===== src/rtl/instruction_encoder_pkg.sv =====
// Shared RV32IM encoding constants, op enumeration, error codes and immediate limits
// used by the instruction encoder (values match the core's decoder).
package instruction_encoder_pkg;

  localparam int unsigned INSTRUCTION_WIDTH = 32;
  localparam int unsigned DATA_WIDTH        = 32;
  localparam int unsigned REGADDR_WIDTH     = 5;
  localparam int unsigned OP_WIDTH          = 5;

  typedef enum logic [OP_WIDTH-1:0] {
    OP_ADDI = 5'd0,  OP_SLTI = 5'd1,  OP_SLTIU = 5'd2,
    OP_ADD  = 5'd3,  OP_SUB  = 5'd4,  OP_SLT   = 5'd5,  OP_SLTU = 5'd6,
    OP_MUL  = 5'd7,  OP_DIV  = 5'd8,  OP_DIVU  = 5'd9,  OP_REM  = 5'd10, OP_REMU = 5'd11,
    OP_JAL  = 5'd12,
    OP_BEQ  = 5'd13, OP_BNE  = 5'd14, OP_BLT   = 5'd15, OP_BGE  = 5'd16,
    OP_BLTU = 5'd17, OP_BGEU = 5'd18,
    OP_LB   = 5'd19, OP_LH   = 5'd20, OP_LW    = 5'd21, OP_LBU  = 5'd22, OP_LHU  = 5'd23,
    OP_SB   = 5'd24, OP_SH   = 5'd25, OP_SW    = 5'd26
  } op_e;

  localparam logic [6:0] OPC_OP_IMM = 7'h13;
  localparam logic [6:0] OPC_OP     = 7'h33;
  localparam logic [6:0] OPC_JAL    = 7'h6f;
  localparam logic [6:0] OPC_BRANCH = 7'h63;
  localparam logic [6:0] OPC_LOAD   = 7'h03;
  localparam logic [6:0] OPC_STORE  = 7'h23;

  localparam logic [2:0] F3_ADD  = 3'd0, F3_SLT  = 3'd2, F3_SLTU = 3'd3;
  localparam logic [2:0] F3_MUL  = 3'd0, F3_DIV  = 3'd4, F3_DIVU = 3'd5;
  localparam logic [2:0] F3_REM  = 3'd6, F3_REMU = 3'd7;
  localparam logic [2:0] F3_BEQ  = 3'd0, F3_BNE  = 3'd1, F3_BLT  = 3'd4;
  localparam logic [2:0] F3_BGE  = 3'd5, F3_BLTU = 3'd6, F3_BGEU = 3'd7;
  localparam logic [2:0] F3_LB   = 3'd0, F3_LH   = 3'd1, F3_LW   = 3'd2;
  localparam logic [2:0] F3_LBU  = 3'd4, F3_LHU  = 3'd5;
  localparam logic [2:0] F3_SB   = 3'd0, F3_SH   = 3'd1, F3_SW   = 3'd2;

  localparam logic [6:0] F7_BASE   = 7'h00;
  localparam logic [6:0] F7_SUB    = 7'h20;
  localparam logic [6:0] F7_MULDIV = 7'h01;

  typedef enum logic [1:0] {
    ERR_NONE       = 2'd0,
    ERR_ILLEGAL_OP = 2'd1,
    ERR_IMM_RANGE  = 2'd2,
    ERR_ODD_OFFSET = 2'd3
  } err_code_e;

  typedef enum logic [2:0] {FMT_I, FMT_R, FMT_S, FMT_B, FMT_J, FMT_BAD} fmt_e;

  localparam int IMM12_MIN = -2048;
  localparam int IMM12_MAX = 2047;
  localparam int IMM_B_MIN = -4096;
  localparam int IMM_B_MAX = 4094;
  localparam int IMM_J_MIN = -1048576;
  localparam int IMM_J_MAX = 1048574;

  typedef struct packed {
    logic [OP_WIDTH-1:0]      op;
    logic [REGADDR_WIDTH-1:0] rd;
    logic [REGADDR_WIDTH-1:0] rs1;
    logic [REGADDR_WIDTH-1:0] rs2;
    logic [DATA_WIDTH-1:0]    imm;
  } desc_t;

endpackage


===== src/rtl/instruction_encoder_fifo.sv =====
// Two-entry synchronous FIFO with flush; simultaneous push and pop allowed when full.
module instruction_encoder_fifo #(
  parameter int unsigned WIDTH = 42
) (
  input  logic             clk,
  input  logic             reset_n,
  input  logic             flush,
  input  logic             push,
  input  logic [WIDTH-1:0] wdata,
  input  logic             pop,
  output logic [WIDTH-1:0] rdata,
  output logic             full,
  output logic             empty
);

  logic [WIDTH-1:0] mem [2];
  logic             wr_ptr;
  logic             rd_ptr;
  logic [1:0]       used;

  always_ff @(posedge clk or negedge reset_n) begin
    if (!reset_n) begin
      mem[0] <= '0;
      mem[1] <= '0;
      wr_ptr <= 1'b0;
      rd_ptr <= 1'b0;
      used   <= 2'd0;
    end else if (flush) begin
      wr_ptr <= 1'b0;
      rd_ptr <= 1'b0;
      used   <= 2'd0;
    end else begin
      if (push) begin
        mem[wr_ptr] <= wdata;
        wr_ptr      <= ~wr_ptr;
      end
      if (pop) rd_ptr <= ~rd_ptr;
      case ({push, pop})
        2'b10:   used <= used + 2'd1;
        2'b01:   used <= used - 2'd1;
        default: used <= used;
      endcase
    end
  end

  assign rdata = mem[rd_ptr];
  assign full  = (used == 2'd2);
  assign empty = (used == 2'd0);

endmodule


===== src/rtl/instruction_encoder.sv =====
// Encodes operation descriptors into RV32IM words, stamps each with a sequential
// instruction-memory address and buffers it for the memory writer.
module instruction_encoder
  import instruction_encoder_pkg::*;
#(
  parameter int unsigned ADDR_WIDTH = 10,
  parameter int unsigned BASE_ADDR  = 0
) (
  input  logic                         clk,
  input  logic                         reset_n,
  input  logic                         flush,
  input  logic                         in_valid,
  output logic                         in_ready,
  input  logic [OP_WIDTH-1:0]          op,
  input  logic [REGADDR_WIDTH-1:0]     rd,
  input  logic [REGADDR_WIDTH-1:0]     rs1,
  input  logic [REGADDR_WIDTH-1:0]     rs2,
  input  logic [DATA_WIDTH-1:0]        imm,
  output logic                         out_valid,
  input  logic                         out_ready,
  output logic [INSTRUCTION_WIDTH-1:0] out_instruction,
  output logic [ADDR_WIDTH-1:0]        out_addr,
  output logic [ADDR_WIDTH:0]          count,
  output logic                         err,
  output logic [1:0]                   err_code
);

  localparam int unsigned            FIFO_W    = INSTRUCTION_WIDTH + ADDR_WIDTH;
  localparam logic [ADDR_WIDTH-1:0]  ADDR_RST  = ADDR_WIDTH'(BASE_ADDR);
  localparam logic [ADDR_WIDTH:0]    COUNT_MAX = {1'b1, {ADDR_WIDTH{1'b0}}};

  desc_t                         s1;
  logic                          s1_valid;
  fmt_e                          fmt;
  logic [6:0]                    opcode;
  logic [2:0]                    funct3;
  logic [6:0]                    funct7;
  logic [INSTRUCTION_WIDTH-1:0]  word_c;
  err_code_e                     chk_c;
  logic signed [DATA_WIDTH-1:0]  simm;
  logic                          illegal;
  logic                          fifo_full;
  logic                          fifo_empty;
  logic                          pop;
  logic                          fifo_space;
  logic                          s1_move;
  logic                          push;
  logic                          accept;
  logic [ADDR_WIDTH-1:0]         next_addr;
  logic [FIFO_W-1:0]             fifo_rdata;
  logic [INSTRUCTION_WIDTH-1:0]  fifo_instr;
  logic [ADDR_WIDTH-1:0]         fifo_addr;

  assign simm = $signed(s1.imm);

  // Format, opcode and funct fields for the descriptor held in stage 1
  always_comb begin
    fmt    = FMT_BAD;
    opcode = '0;
    funct3 = '0;
    funct7 = F7_BASE;
    case (s1.op)
      OP_ADDI:  begin fmt = FMT_I; opcode = OPC_OP_IMM; funct3 = F3_ADD;  end
      OP_SLTI:  begin fmt = FMT_I; opcode = OPC_OP_IMM; funct3 = F3_SLT;  end
      OP_SLTIU: begin fmt = FMT_I; opcode = OPC_OP_IMM; funct3 = F3_SLTU; end
      OP_ADD:   begin fmt = FMT_R; opcode = OPC_OP; funct3 = F3_ADD;  end
      OP_SUB:   begin fmt = FMT_R; opcode = OPC_OP; funct3 = F3_ADD;  funct7 = F7_SUB;    end
      OP_SLT:   begin fmt = FMT_R; opcode = OPC_OP; funct3 = F3_SLT;  end
      OP_SLTU:  begin fmt = FMT_R; opcode = OPC_OP; funct3 = F3_SLTU; end
      OP_MUL:   begin fmt = FMT_R; opcode = OPC_OP; funct3 = F3_MUL;  funct7 = F7_MULDIV; end
      OP_DIV:   begin fmt = FMT_R; opcode = OPC_OP; funct3 = F3_DIV;  funct7 = F7_MULDIV; end
      OP_DIVU:  begin fmt = FMT_R; opcode = OPC_OP; funct3 = F3_DIVU; funct7 = F7_MULDIV; end
      OP_REM:   begin fmt = FMT_R; opcode = OPC_OP; funct3 = F3_REM;  funct7 = F7_MULDIV; end
      OP_REMU:  begin fmt = FMT_R; opcode = OPC_OP; funct3 = F3_REMU; funct7 = F7_MULDIV; end
      OP_JAL:   begin fmt = FMT_J; opcode = OPC_JAL; end
      OP_BEQ:   begin fmt = FMT_B; opcode = OPC_BRANCH; funct3 = F3_BEQ;  end
      OP_BNE:   begin fmt = FMT_B; opcode = OPC_BRANCH; funct3 = F3_BNE;  end
      OP_BLT:   begin fmt = FMT_B; opcode = OPC_BRANCH; funct3 = F3_BLT;  end
      OP_BGE:   begin fmt = FMT_B; opcode = OPC_BRANCH; funct3 = F3_BGE;  end
      OP_BLTU:  begin fmt = FMT_B; opcode = OPC_BRANCH; funct3 = F3_BLTU; end
      OP_BGEU:  begin fmt = FMT_B; opcode = OPC_BRANCH; funct3 = F3_BGEU; end
      OP_LB:    begin fmt = FMT_I; opcode = OPC_LOAD;  funct3 = F3_LB;  end
      OP_LH:    begin fmt = FMT_I; opcode = OPC_LOAD;  funct3 = F3_LH;  end
      OP_LW:    begin fmt = FMT_I; opcode = OPC_LOAD;  funct3 = F3_LW;  end
      OP_LBU:   begin fmt = FMT_I; opcode = OPC_LOAD;  funct3 = F3_LBU; end
      OP_LHU:   begin fmt = FMT_I; opcode = OPC_LOAD;  funct3 = F3_LHU; end
      OP_SB:    begin fmt = FMT_S; opcode = OPC_STORE; funct3 = F3_SB;  end
      OP_SH:    begin fmt = FMT_S; opcode = OPC_STORE; funct3 = F3_SH;  end
      OP_SW:    begin fmt = FMT_S; opcode = OPC_STORE; funct3 = F3_SW;  end
      default:  fmt = FMT_BAD;
    endcase
  end

  // Field packing; unused register fields of each format stay zero
  always_comb begin
    word_c = '0;
    case (fmt)
      FMT_I: word_c = {s1.imm[11:0], s1.rs1, funct3, s1.rd, opcode};
      FMT_R: word_c = {funct7, s1.rs2, s1.rs1, funct3, s1.rd, opcode};
      FMT_S: word_c = {s1.imm[11:5], s1.rs2, s1.rs1, funct3, s1.imm[4:0], opcode};
      FMT_B: word_c = {s1.imm[12], s1.imm[10:5], s1.rs2, s1.rs1, funct3,
                       s1.imm[4:1], s1.imm[11], opcode};
      FMT_J: word_c = {s1.imm[20], s1.imm[10:1], s1.imm[11], s1.imm[19:12], s1.rd, opcode};
      default: word_c = '0;
    endcase
  end

  // Legality check; earlier tests win so the code reflects the highest-priority fault
  always_comb begin
    chk_c = ERR_NONE;
    case (fmt)
      FMT_I, FMT_S: if (simm < IMM12_MIN || simm > IMM12_MAX) chk_c = ERR_IMM_RANGE;
      FMT_B: begin
        if (simm < IMM_B_MIN || simm > IMM_B_MAX) chk_c = ERR_IMM_RANGE;
        else if (s1.imm[0])                       chk_c = ERR_ODD_OFFSET;
      end
      FMT_J: begin
        if (simm < IMM_J_MIN || simm > IMM_J_MAX) chk_c = ERR_IMM_RANGE;
        else if (s1.imm[0])                       chk_c = ERR_ODD_OFFSET;
      end
      FMT_R:   chk_c = ERR_NONE;
      default: chk_c = ERR_ILLEGAL_OP;
    endcase
  end

  assign illegal    = (chk_c != ERR_NONE);
  assign pop        = out_valid && out_ready;
  assign fifo_space = !fifo_full || pop;
  assign s1_move    = s1_valid && (illegal || fifo_space);
  assign push       = !flush && s1_valid && !illegal && fifo_space;
  assign in_ready   = !flush && (!s1_valid || s1_move);
  assign accept     = in_valid && in_ready;

  always_ff @(posedge clk or negedge reset_n) begin
    if (!reset_n) begin
      s1_valid <= 1'b0;
      s1       <= '0;
    end else if (flush) begin
      s1_valid <= 1'b0;
    end else if (accept) begin
      s1_valid <= 1'b1;
      s1       <= {op, rd, rs1, rs2, imm};
    end else if (s1_move) begin
      s1_valid <= 1'b0;
    end
  end

  // Address/count advance only on real FIFO writes; the first error code is kept
  always_ff @(posedge clk or negedge reset_n) begin
    if (!reset_n) begin
      next_addr <= ADDR_RST;
      count     <= '0;
      err       <= 1'b0;
      err_code  <= ERR_NONE;
    end else if (flush) begin
      next_addr <= ADDR_RST;
      count     <= '0;
      err       <= 1'b0;
      err_code  <= ERR_NONE;
    end else begin
      if (push) begin
        next_addr <= next_addr + ADDR_WIDTH'(1);
        if (count != COUNT_MAX) count <= count + (ADDR_WIDTH+1)'(1);
      end
      if (s1_valid && illegal) begin
        err <= 1'b1;
        if (!err) err_code <= chk_c;
      end
    end
  end

  instruction_encoder_fifo #(
    .WIDTH (FIFO_W)
  ) u_fifo (
    .clk     (clk),
    .reset_n (reset_n),
    .flush   (flush),
    .push    (push),
    .wdata   ({word_c, next_addr}),
    .pop     (pop),
    .rdata   (fifo_rdata),
    .full    (fifo_full),
    .empty   (fifo_empty)
  );

  assign {fifo_instr, fifo_addr} = fifo_rdata;
  assign out_valid       = !fifo_empty;
  assign out_instruction = out_valid ? fifo_instr : '0;
  assign out_addr        = out_valid ? fifo_addr : next_addr;

endmodule

===== config.mk =====
export PLATFORM = ihp-sg13g2
export DESIGN_NAME = instruction_encoder
export DESIGN_NICKNAME = d
export VERILOG_FILES = /design/src/rtl/instruction_encoder_pkg.sv /design/src/rtl/instruction_encoder_fifo.sv /design/src/rtl/instruction_encoder.sv
export SDC_FILE = /design/constraint.sdc
export NUM_CORES = 1
export LEC_CHECK = 0
export ABC_AREA = 1
export BUFFER_PORTS_ARGS = -buffer_cell sg13g2_buf_2
export CAP_MARGIN = 10
export CORE_AREA = 30 30 195 238
export CTS_CLUSTER_DIAMETER = 60
export CTS_CLUSTER_SIZE = 5
export DETAILED_ROUTE_END_ITERATION = 16
export DIE_AREA = 0 0 225 268
export GPL_TIMING_DRIVEN = 0
export PLACE_DENSITY = 0.77
export SYNTH_ARGS = -nofsm -noshare
export SYNTH_HDL_FRONTEND = slang
export SYNTH_SLANG_ARGS = --single-unit

===== constraint.sdc =====
create_clock -name clk -period 1.51 [get_ports clk]
set_input_delay 0.2265 -clock clk [delete_from_list [all_inputs] [get_ports clk]]
set_output_delay 0.2265 -clock clk [all_outputs]
set_load 0.01 [all_outputs]

Word level (Yosys, flattened, before mapping)
Index checks and enable logic that the tools add are counted.
Word-level totals
  register bits: 165
  input bits: 57
  word-level logic and storage cells: 154
Operators by class
  $add $sub $neg: 4
  magnitude comparators: 9
  eq/ne operators: 35
  mux-type cells: 37
  bitwise operators: 5
  reduce and logical (&&, ||, !) cells: 49
Operators by type and width (count)
  42-bit two-way mux: 4
  32-bit case mux with 5 select lines: 1
  84-bit bitwise mux: 1
  5-bit == test, second input constant: 11
  42-bit demux with 1-bit select: 1
  7-bit case mux with 6 select lines: 1
  5-bit by 4-bit == test with 1-bit output, second input constant: 8
  11-bit two-way mux: 3
  32-bit by 12-bit greater-than comparator with 1-bit output, second input constant: 1
  32-bit by 13-bit greater-than comparator with 1-bit output, second input constant: 1
  32-bit by 21-bit greater-than comparator with 1-bit output, second input constant: 1
  32-bit by 12-bit less-than comparator with 1-bit output, second input constant: 1
  32-bit by 13-bit less-than comparator with 1-bit output, second input constant: 1
  32-bit by 21-bit less-than comparator with 1-bit output, second input constant: 1
  32-bit two-way mux: 1
  10-bit two-way mux: 3
  3-bit case mux with 7 select lines: 1
  5-bit by 3-bit == test with 1-bit output, second input constant: 4
  2-bit two-way mux: 8
  3-bit case mux with 5 select lines: 1
  3-bit OR reduction: 5
  6-bit case mux with 2 select lines: 1
  11-bit by 1-bit adder with 11-bit output, second input constant: 1
  11-bit inequality test, second input constant: 1
  other kinds (33): 77

Logic depth before layout (Yosys ltp)
Gate-level depths: netlist of run 1.
  depth in word-level cells: 14
  depth in mapped cells: 21
  mapped depth without buffers: 18

By module
From an unflattened synthesis of run 1, not the netlist that was laid out.
Unflattened totals
  cell total of the unflattened synthesis: 1095
  area, all modules: 16200.7 um^2
By module, submodules not included
  instruction_encoder: instances 1, cells an instance 705, area each 8970.3 um^2, sequential area each 3772.1 um^2
  instruction_encoder_fifo: instances 1, cells an instance 390, area each 7230.4 um^2, sequential area each 4311.0 um^2

Least setup slack after synthesis of run 1
OpenSTA, ideal clock, no wires.
  path kind: register to register
  from: register s1[47] (netlist name)
  to: register u_fifo.mem[13] (netlist name)
  arrival: 1.462 ns
  setup slack: -0.080 ns
  cell stages (with the launch flop): 19
  path buffers: 4
  period minus slack after synthesis: 1.590 ns
  path through: dfrbpq_1 buf_8 nand2_2 nand2_2 inv_2 a21oi_2 nand2_2 nor2_2 inv_1 nand3_1 nand2_1 nor2b_2 nand4_1 inv_4 nand2_2 buf_4 buf_8 buf_8 o21ai_1
On the way
  cells in the longest elaborated chain, start to end: 11
  elaborated cells on any way between the ends: 49
  classes of those cells: eq/ne: 30; mux: 5; reduce/logical: 14
RTL lines
  start: declaration: line instruction_encoder.sv:32  | desc_t s1;
  start signal: assignment: line instruction_encoder.sv:142  | s1 <= {op, rd, rs1, rs2, imm};
  5-bit by 4-bit == test with 1-bit output, or another cell as far along: line instruction_encoder.sv:62  | case (s1.op)
  9-bit OR reduction (no source line), or another cell as far along
  3-bit case mux with 5 select lines: line instruction_encoder.sv:62
  3-bit by 2-bit == test with 1-bit output / 3-bit logical NOT (equally long branches): line instruction_encoder.sv:97, instruction_encoder.sv:111
  2-bit OR reduction: line instruction_encoder.sv:111  | case (fmt)
  2-bit case mux with 4 select lines: line instruction_encoder.sv:111
  2-bit nonzero test: line instruction_encoder.sv:126  | assign illegal = (chk_c != ERR_NONE);
  1-bit logical NOT: line instruction_encoder.sv:130  | assign push = !flush && s1_valid && !illegal && fifo_space;
  1-bit logical AND (2 in a row): line instruction_encoder.sv:130
  2-bit AND reduction (no source line)
  end signal: indexed assignment: line instruction_encoder_fifo.sv:34  | mem[wr_ptr] <= wdata;
  end: declaration: line instruction_encoder_fifo.sv:16  | logic [WIDTH-1:0] mem [2];
Several ways; a longest one is shown, not always the timed one.
A chain may end at the register's enable or synchronous reset.

Final worst setup path of run 1
  from: register s1[48] (netlist name)
  to: register u_fifo.mem[49] (netlist name)
On the way
  cells in the longest elaborated chain, start to end: 11
  elaborated cells on any way between the ends: 44
  classes of those cells: eq/ne: 30; mux: 2; reduce/logical: 12
RTL lines (line)
  5-bit by 4-bit == test with 1-bit output, or another cell as far along: instruction_encoder.sv:62
  9-bit OR reduction (no source line), or another cell as far along
  3-bit case mux with 5 select lines *: instruction_encoder.sv:62
  3-bit by 2-bit == test with 1-bit output / 3-bit logical NOT (equally long branches): instruction_encoder.sv:111
  2-bit OR reduction: instruction_encoder.sv:111
  2-bit case mux with 4 select lines *: instruction_encoder.sv:111
  2-bit nonzero test *: instruction_encoder.sv:126
  1-bit logical NOT *: instruction_encoder.sv:130
  1-bit logical AND * (2 in a row): instruction_encoder.sv:130
  2-bit AND reduction (no source line) *
Mark *: on every way between the ends. The rest lies on a longest branch, timed or not.

==> impl_metrics.toml, run 1 <==
[status]
status = "finished with violations"
violations = "max-fanout violations, negative setup slack"

[routing]
top_layer = "Metal5"
wl_metal2_um = 24400
vias = 9585
wirelength_um = 48700
wire_per_inst_um = 34.6
drc = 0
viasPerCell = 6.82
metal4_length_um = 5170
routed-wl-metal3_um = 19100
drt_iter0_markers = 927
detail-route-antenna-nets = 0
dr.pass1.iters = 5

[pwr]
ir_drop_uv = 18200
power_mw = 16.9
p_leak_nw = 927
power_density_nw_per_um2 = 721

[timing]
drv_fanout = 1
slew_headroom = 0.867
fmax_mhz = 444
holdWs_ns = 0.0293
finalHoldViolCount = 0
slew_viol_final = 0
tightest_slew_ns = 0.334
finalCriticalPeriod_ns = 2.25
setup_violations = 174
post-route-worst-setup-slack_ns = -0.742
fin_skew_ns = 0.0140
rsz0062_at_grt = "yes"
timing.final.crit_share = 1.49

[floorplan]
start_util = 0.446
tapCellCount = 0
core_area_um2 = 33600
die_h_um = 268
io_pins = 115
fp.dieArea_um2 = 60300
die_w_um = 225
rows = 54

[logic_synthesis]
yosys.area.top_type = "dfrbpq_1"
synth_cells = 1004
ys_types = 30
yosys_register_bits = 161
synth_comb_area_leader = "simple AND/OR/NAND/NOR gates"
synth_common_cells = "240 x nand2_1, 161 x dfrbpq_1, 99 x a21oi_1"
syn-cell-area_um2 = 15000
syn_area_per_cell_um2 = 14.9
synth_simple_gate_area_frac = 0.247
synth_compound_area_frac = 0.141
synth_mux_area_frac = 0
synthMostInstantiatedCell = "nand2_1"
ys.flop_type = "dfrbpq_1"
ys_seq_area_frac = 0.527
synth_top_area_share = 0.527
yosys-top-cells-area = "dfrbpq_1 53%, nand2_1 12%, a21oi_1 6.0%"
synth.net_count = 1061
synth_xor_area_frac = 0.000970
ys_warn_count = 1

[place]
dp_hpwl_um = 28500
post-place-ws_ns = -1.17
dp_cells = 1204
io_buffer_count = 112
gp_congestion = 0.519

[grt]
grt_usage = 0.0884
grt_pass1_vias = 8472
antenna_found_initial = 0
grt_max_degree = 17
grt_overflow = 0
grt_pass1_wl_um = 61500

[clock_tree]
cts_tree = "done"
cts_root_buf = "buf_8"
clkTransAtPathRegs_ns = 0.03
cts_buffer_depth = 3
cts.sinks = 161
ctsHtreeMaxLevel = 5
clkLatencyLatePin_ns = 0.38
numCtsBuffers = 49

[job]
cap_violations = 0

[worst_setup_path]
startpoint_type = "register"
cp_max_fo = 8
r2r_cells = 24
crit_type = "register to register"
crit_path_end_kind = "register"
crit_arrival_ns = 2.50
critPathRequiredTime_ns = 1.76

[layout]
final_cells = 1406
drive_gt1_frac = 0.409
nets = 1464
num_antenna_cells = 0
areaGrowthSynthToFinish_pct = 56.2
fin_util = 0.696

[min_path]
hold_depth = 3
hold_path_class = "input port to register"
[cell families (layout without fill, tap and decap cells)]
kind of cell | after synthesis | count (layout)
buf+inv | 163 | 565
simple gates | 457 | 457
compound gates | 222 | 222
xor+xnor | 1 | 1
flops | 161 | 161
[worst paths after layout]
path | slack (ns) | startpoint | end
worst max-delay path | -0.74 | s1[48] | u_fifo.mem[49]
worst min-delay path | 0.03 | rd[1] | s1[43]
worst max register to register | -0.74 | s1[48] | u_fifo.mem[49]
worst min register to register | 0.28 | next_addr[5] | next_addr[5]
max in group asynchronous | 0.43 | reset_n | u_fifo.mem[36]
min in group asynchronous | 0.44 | reset_n | simm[31]
[final cells by class]
type | instances | area, um2
multi-input cells | 680 | 6670
fillers | 1311 | 10200
plain buffers | 57 | 1210
flip-flops and latches | 161 | 7940
clock buffers | 49 | 1500
inverters | 96 | 572
clock inverters | 1 | 5.44
repair buffers | 362 | 5470
[metal layers]
layer,vias to the layer above,global-route usage
Metal1,4292,-
Metal2,4575,0.229
Metal3,699,0.130
Metal4,19,0.00505
Metal5,-,0
[metrics by stage]
| stage | area (um2) | setup TNS, ns |
|---|---|---|
| after global routing | 23400 | -116.81 |
| after detailed placement | 16800 | -115.36 |
| after floorplan | 15100 | -5.19 |
| final | 23400 | -94.17 |
| after CTS | 20800 | -58.51 |
| after global placement | 16100 | -194.03 |
[what timing repair did]
action | CTS | global route
hold buffers | 0 | 13
gates resized for setup | 277 | 278
endpoints found under the hold margin | 0 | 13
setup endpoints to repair | 200 | 199
pin swaps | 27 | 50
setup buffers | 94 | 72
[state kept, by name (all words and copies together) (netlist names), 2 cells and up]
signal	flops
u_fifo.mem	80
next_addr	10
s1	20
err_code	2
simm	32
count	11
u_fifo.used	2
[critical path, stage by stage, from the launching register on]
cell      delay (ns)
dfrbpq_2        0.24
inv_2           0.08
nor2_1          0.10
nand2_2         0.08
inv_2           0.05
a21oi_2         0.04
nand2_2         0.05
nor2_2          0.06
nand3_1         0.05
nand2_1         0.09
nor2b_2         0.11
buf_2           0.12
buf_1           0.09
nand4_1         0.11
buf_2           0.13
buf_4           0.08
buf_8           0.07
nor2_2          0.06
buf_8           0.11
buf_16          0.08
buf_16          0.07
buf_16          0.07
buf_16          0.07
nor2_2          0.05
a21oi_2         0.07
[power breakdown]
part / internal [mW] / switching, mW
clock network: 3.14 / 1.52
logic: 2.20 / 2.53
registers: 7.02 / 0.455
[cells in the final DEF (no fill, tap or decap), types with 2 or more instances in the layout]
| cell | instances |
|---|---|
| buf_4 | 13 |
| dfrbpq_2 | 31 |
| buf_1 | 152 |
| o21ai_1 | 87 |
| inv_4 | 2 |
| buf_2 | 135 |
| nor2b_2 | 4 |
| dfrbpq_1 | 130 |
| a21oi_1 | 54 |
| nor3_2 | 6 |
| nand2_2 | 125 |
| nand3b_1 | 2 |
| nor4_1 | 3 |
| inv_2 | 14 |
| a221oi_1 | 7 |
| nand2_1 | 122 |
| dlygate4sd3_1 | 13 |
| inv_1 | 80 |
| a22oi_1 | 27 |
| nor2_2 | 43 |
| nor2b_1 | 5 |
| nor2_1 | 55 |
| a21oi_2 | 46 |
| nand4_1 | 54 |
| nor3_1 | 4 |
| buf_16 | 83 |
| nand2b_1 | 6 |
| buf_8 | 72 |
| nand3_1 | 26 |
Note: power is estimated with default switching activity, not from simulation.
==> run 2: changes to the inputs <==
--- a/config.mk
+++ b/config.mk
@@ -5,16 +5,15 @@
 export SDC_FILE = /design/constraint.sdc
 export NUM_CORES = 1
 export LEC_CHECK = 0
-export ABC_AREA = 1
-export BUFFER_PORTS_ARGS = -buffer_cell sg13g2_buf_2
+export BUFFER_PORTS_ARGS = -buffer_cell sg13g2_buf_4
 export CAP_MARGIN = 10
-export CORE_AREA = 30 30 195 238
+export CORE_AREA = 30 30 196 240
 export CTS_CLUSTER_DIAMETER = 60
 export CTS_CLUSTER_SIZE = 5
 export DETAILED_ROUTE_END_ITERATION = 16
-export DIE_AREA = 0 0 225 268
+export DIE_AREA = 0 0 226 270
 export GPL_TIMING_DRIVEN = 0
-export PLACE_DENSITY = 0.77
+export PLACE_DENSITY = 0.74
 export SYNTH_ARGS = -nofsm -noshare
 export SYNTH_HDL_FRONTEND = slang
 export SYNTH_SLANG_ARGS = --single-unit
==> constraint.sdc (replaced) <==
create_clock -name clk -period 2.4 [get_ports clk]
set_input_delay 0.36 -clock clk [delete_from_list [all_inputs] [get_ports clk]]
set_output_delay 0.36 -clock clk [all_outputs]
set_load 0.01 [all_outputs]
==> run 2 against run 1 <==
Compared with the run above: the flow still finishes with violations (max-fanout violations, negative setup slack); synthesized cell count decreased by 21%; clock power decreased by 39%; design area decreased by 18%; clock skew decreased by 0.0016 ns; sequential share of layout area increased by 7.2 points; routed wire length decreased by 28%; total power decreased by 50%; critical path depth decreased by 14; die area increased by 1.2%; area after synthesis increased by 1.7%; highest routed layer unchanged; via count decreased by 29%.
==> impl_metrics.toml, run 2 <==
[status]
status = "finished with violations"
violations = "max-fanout violations, negative setup slack"

[layout]
final_common_cell = "dfrbpq_1"
largest-register = "u_fifo.mem"
final_cells = 1050
drive_gt1_frac = 0.203
areaGrowthSynthToFinish_pct = 25.8
final_cell_mix = "156 x dfrbpq_1, 146 x mux2_1, 123 x buf_4"
nets = 1108
largest_reg_flops = 80
num_antenna_cells = 0

[clock_tree]
cts_hold_buf = 0
cts_buffer_depth = 3
cts_tree = "done"
cts_root_buf = "buf_8"
numCtsBuffers = 49
cts.sinks = 161
ctsHtreeMaxLevel = 5
clkLatencyLatePin_ns = 0.38
clkTransAtPathRegs_ns = 0.02

[logic_synthesis]
synth_top_area_share = 0.518
synth.net_count = 855
yosys.area.top_type = "dfrbpq_1"
syn_area_per_cell_um2 = 19.1
yosys_register_bits = 161
synth_common_cells = "161 x dfrbpq_1, 146 x mux2_1, 69 x nand2_1"
synthMostInstantiatedCell = "dfrbpq_1"
ys.flop_type = "dfrbpq_1"
ys_types = 33
syn-cell-area_um2 = 15200
yosys-top-cells-area = "dfrbpq_1 52%, mux2_1 17%, a21oi_1 4.0%"
synth_simple_gate_area_frac = 0.161
ys_warn_count = 1
synth_cells = 798
synth_comb_area_leader = "multiplexers"
synth_compound_area_frac = 0.0850
synth_xor_area_frac = 0.000953
synth_mux_area_frac = 0.174
ys_seq_area_frac = 0.518

[routing]
drt_iter0_markers = 453
drc = 0
dr.pass1.iters = 5
vias = 6761
detail-route-antenna-nets = 0
wire_per_inst_um = 33.4
wirelength_um = 35000
viasPerCell = 6.44

[grt]
grt_usage = 0.0774
grt_overflow = 0
grt_pass1_wl_um = 52600
use_metal3 = 0.120
grt_util_metal4 = 0
antenna_found_initial = 0
grt_max_degree = 17
grt.busiest_layer = "Metal2"
grtUsagemetal2 = 0.197
grt_pass1_vias = 7044

[pwr]
power_mw = 8.50
ir_drop_uv = 9570
power_density_nw_per_um2 = 444
p_leak_nw = 1110

[min_path]
hold_path_class = "input port to register"

[worst_setup_path]
crit_type = "register to output port"
cp_max_fo = 5
crit_path_end_kind = "output port"
startpoint_type = "register"
crit_arrival_ns = 2.05
critPathRequiredTime_ns = 2.04

[timing]
timing.final.crit_share = 1.00
tns_ns = -0.00845
setup_violations = 1
slew_viol_final = 0
slew_headroom = 0.872
rsz0062_at_grt = "yes"
tightest_slew_ns = 0.321
post-route-worst-setup-slack_ns = -0.00845
fin_skew_ns = 0.0123
finalCriticalPeriod_ns = 2.41
finalHoldViolCount = 0
drv_fanout = 1
fmax_mhz = 415

[floorplan]
tapCellCount = 0
die_w_um = 226
start_util = 0.442
rows = 55
die_h_um = 270
fp.dieArea_um2 = 61000
core_area_um2 = 34400
io_pins = 115

[place]
dp_hpwl_um = 27200
dp_cells = 981
io_buffer_count = 113
gp_congestion = 0.526

[job]
cap_violations = 0
[run 2: repair_timing]
action                     4_1_cts  5_1_grt
resized for setup               21       22
setup endpoints to repair       32       97
pin swaps                       10        6
setup buffers                   16        7
[run 2: final timing paths]
kind,from,to,slack [ns],cells after the start
max,simm[1],in_ready,-0.008,10
min,rs1[2],s1[39],0.18,2
max reg2reg,simm[1],u_fifo.mem[5],0.01,14
min reg2reg,u_fifo.mem[53],u_fifo.mem[53],0.29,1
max in group asynchronous,reset_n,simm[20],0.88,6
min in group asynchronous,reset_n,u_fifo.mem[69],0.58,3
[run 2: layout make-up]
class	count	area (um2)
inverter	20	109
sequential	161	7900
buffer	62	822
timing repair buffer	204	2390
clock inverter	1	5.44
clock buffer	49	1500
multi-input combinational	553	6440
fill	1807	15300
[run 2: stage by stage]
stage          worst slack [ns]  cell area [um2]  utilization  hold WS (ns)
2_1_floorplan             0.582            15200            -         0.263
3_3_place_gp              0.133            16900        0.490         0.275
3_5_place_dp             -0.166            17400        0.505         0.279
4_1_cts                  -0.120            19100        0.555         0.151
5_1_grt                  -0.152            19200        0.557         0.112
6_report               -0.00845            19200        0.557         0.176
[run 2: logic make-up after synthesis]
| family | after synthesis |
|---|---|
| and+or+nand+nor | 273 |
| DFF | 161 |
| muxes | 146 |
| AOI/OAI and AO/OA | 133 |
| buffers and inverters | 84 |
| xor gates and xnor gates | 1 |
[run 2: critical path, cell delays in order, from the launching register on]
cell and delay [ns]:
dfrbpq_2 0.18, nand4_1 0.26, or4_1 0.26, or2_1 0.11, a221oi_1 0.18, buf_2 0.13
nand4_1 0.17, buf_4 0.14, nor2_2 0.06, a21oi_2 0.08, buf_8 0.11
[run 2: power breakdown]
part,total [mW],internal [mW],switching [mW]
logic,1.15,0.606,0.547
registers,4.48,4.28,0.191
clock network,2.87,1.98,0.892
total,8.50,6.87,1.63
[run 2: metal layers]
metal	part of all wire	routed length, um
Metal2	0.53	18400
Metal3	0.44	15400
Metal5	0.00029	10
Metal4	0.036	1250
==> run 3: changes to the inputs <==
--- a/config.mk
+++ b/config.mk
@@ -7,11 +7,11 @@
 export LEC_CHECK = 0
 export BUFFER_PORTS_ARGS = -buffer_cell sg13g2_buf_4
 export CAP_MARGIN = 10
-export CORE_AREA = 30 30 196 240
+export CORE_AREA = 18 18 195 215
 export CTS_CLUSTER_DIAMETER = 60
 export CTS_CLUSTER_SIZE = 5
 export DETAILED_ROUTE_END_ITERATION = 16
-export DIE_AREA = 0 0 226 270
+export DIE_AREA = 0 0 213 233
 export GPL_TIMING_DRIVEN = 0
 export PLACE_DENSITY = 0.74
 export SYNTH_ARGS = -nofsm -noshare
==> run 3 against run 2 <==
Compared with the run above: the run ends with max-fanout violations unresolved; combinational power is essentially flat; register-to-register slack improved by 0.18 ns; clock-buffer cell count unchanged; highest routed layer unchanged; largest power group unchanged; first-iteration DRC count fell by 27%; design area down 0.45%.
==> impl_metrics.toml, run 3 (synthesis gave the netlist of run 2 again) <==
[floorplan]
io_pins = 115
die_h_um = 233
tapCellCount = 0
core_area_um2 = 34100
rows = 51
die_w_um = 213
fp.dieArea_um2 = 49600
start_util = 0.447

[clock_tree]
cts_root_buf = "buf_8"
clkTransAtPathRegs_ns = 0.03
numCtsBuffers = 49
cts_buffer_depth = 3
clkLatencyLatePin_ns = 0.38
ctsHtreeMaxLevel = 5
cts.sinks = 161
cts_hold_buf = 0
cts_tree = "done"

[pwr]
ir_drop_uv = 9650
p_leak_nw = 1090
power_density_nw_per_um2 = 444
power_mw = 8.46

[grt]
antenna_found_initial = 0
grt_pass1_wl_um = 48800
grt_max_degree = 17
grt_usage = 0.0869
grt_pass1_vias = 6916
grtUsagemetal2 = 0.213
grt_util_metal4 = 0.00115
use_metal3 = 0.140
grt.busiest_layer = "Metal2"
grt_overflow = 0

[min_path]
hold_path_class = "input port to register"

[timing]
slew_viol_final = 0
setup_violations = 0
drv_fanout = 1
timing.final.crit_share = 0.952
fin_skew_ns = 0.0119
fmax_mhz = 438
tightest_slew_ns = 0.308
slew_headroom = 0.877
post-route-worst-setup-slack_ns = 0.115
finalCriticalPeriod_ns = 2.28
rsz0062_at_grt = "yes"
finalHoldViolCount = 0
tns_ns = 0

[layout]
nets = 1104
num_antenna_cells = 0
drive_gt1_frac = 0.207
largest-register = "u_fifo.mem"
final_cell_mix = "151 x dfrbpq_1, 146 x mux2_1, 115 x buf_4"
final_cells = 1046
largest_reg_flops = 80
areaGrowthSynthToFinish_pct = 25.2
final_common_cell = "dfrbpq_1"

[worst_setup_path]
cp_max_fo = 5
critPathRequiredTime_ns = 2.04
startpoint_type = "register"
crit_type = "register to output port"
crit_arrival_ns = 1.92
crit_path_end_kind = "output port"

[routing]
drt_iter0_markers = 329
dr.pass1.iters = 5
routed-wl-metal3_um = 14400
metal4_length_um = 819
vias = 6588
detail-route-antenna-nets = 0
wire_per_inst_um = 30.6
wl_metal2_um = 16800
wirelength_um = 32000
viasPerCell = 6.30
drc = 0

[place]
gp_congestion = 0.524
dp_cells = 982
post-place-ws_ns = -0.122
io_buffer_count = 113
dp_hpwl_um = 24600

[status]
status = "finished with violations"
violations = "max-fanout violations"

[job]
cap_violations = 0
[run 3: final timing paths]
| path | startpoint | end | slack, ns | cells after the start |
|---|---|---|---|---|
| worst min-delay path | rs1[0] | s1[37] | 0.17 | 2 |
| worst min register to register | u_fifo.mem[53] | u_fifo.mem[53] | 0.28 | 1 |
| worst max register to register | simm[3] | simm[15] | 0.19 | 12 |
| worst max-delay path | simm[3] | in_ready | 0.12 | 10 |
| max in group asynchronous | reset_n | simm[30] | 0.95 | 6 |
| min in group asynchronous | reset_n | err_code[1] | 0.58 | 3 |
[run 3: repair_timing]
action	in CTS	in global routing
cloned	0	0
resized for setup	19	18
setup endpoints to repair	1	83
setup buffers	14	4
endpoints found under the hold margin	0	0
pin swaps	9	7
[run 3: critical path, cell delays in order, from the launching register on]
cell,delay [ns]
dfrbpq_2,0.19
nand4_1,0.21
or4_1,0.24
or2_1,0.11
a221oi_1,0.15
buf_2,0.12
nand4_1,0.15
buf_4,0.13
nor2_2,0.06
a21oi_2,0.08
buf_8,0.11
[run 3: layer usage]
| metal | share of wire | vias up |
|---|---|---|
| Metal1 | - | 3406 |
| Metal2 | 0.53 | 3027 |
| Metal3 | 0.45 | 153 |
| Metal4 | 0.026 | 2 |
| Metal5 | 0.00037 | - |
[run 3: per-stage QoR]
step	hold WS, ns	instance area [um2]	util
floorplan	0.263	15200	-
global placement	0.276	16900	0.495
detailed placement	0.277	17400	0.511
CTS	0.156	19100	0.561
global route	0.128	19100	0.560
finish	0.175	19100	0.560
[run 3: report_power, final]
| part | switching, mW | internal (mW) |
|---|---|---|
| registers | 0.190 | 4.29 |
| clock network | 0.872 | 1.98 |
| logic | 0.532 | 0.602 |
[run 3: area by class of cell]
type | instances | area (um2)
clock buffer | 49 | 1500
multi-input combinational | 553 | 6440
sequential | 161 | 7910
fill | 1746 | 15000
inverter | 20 | 109
buffer | 62 | 813
timing repair buffer | 200 | 2300
clock inverter | 1 | 5.44
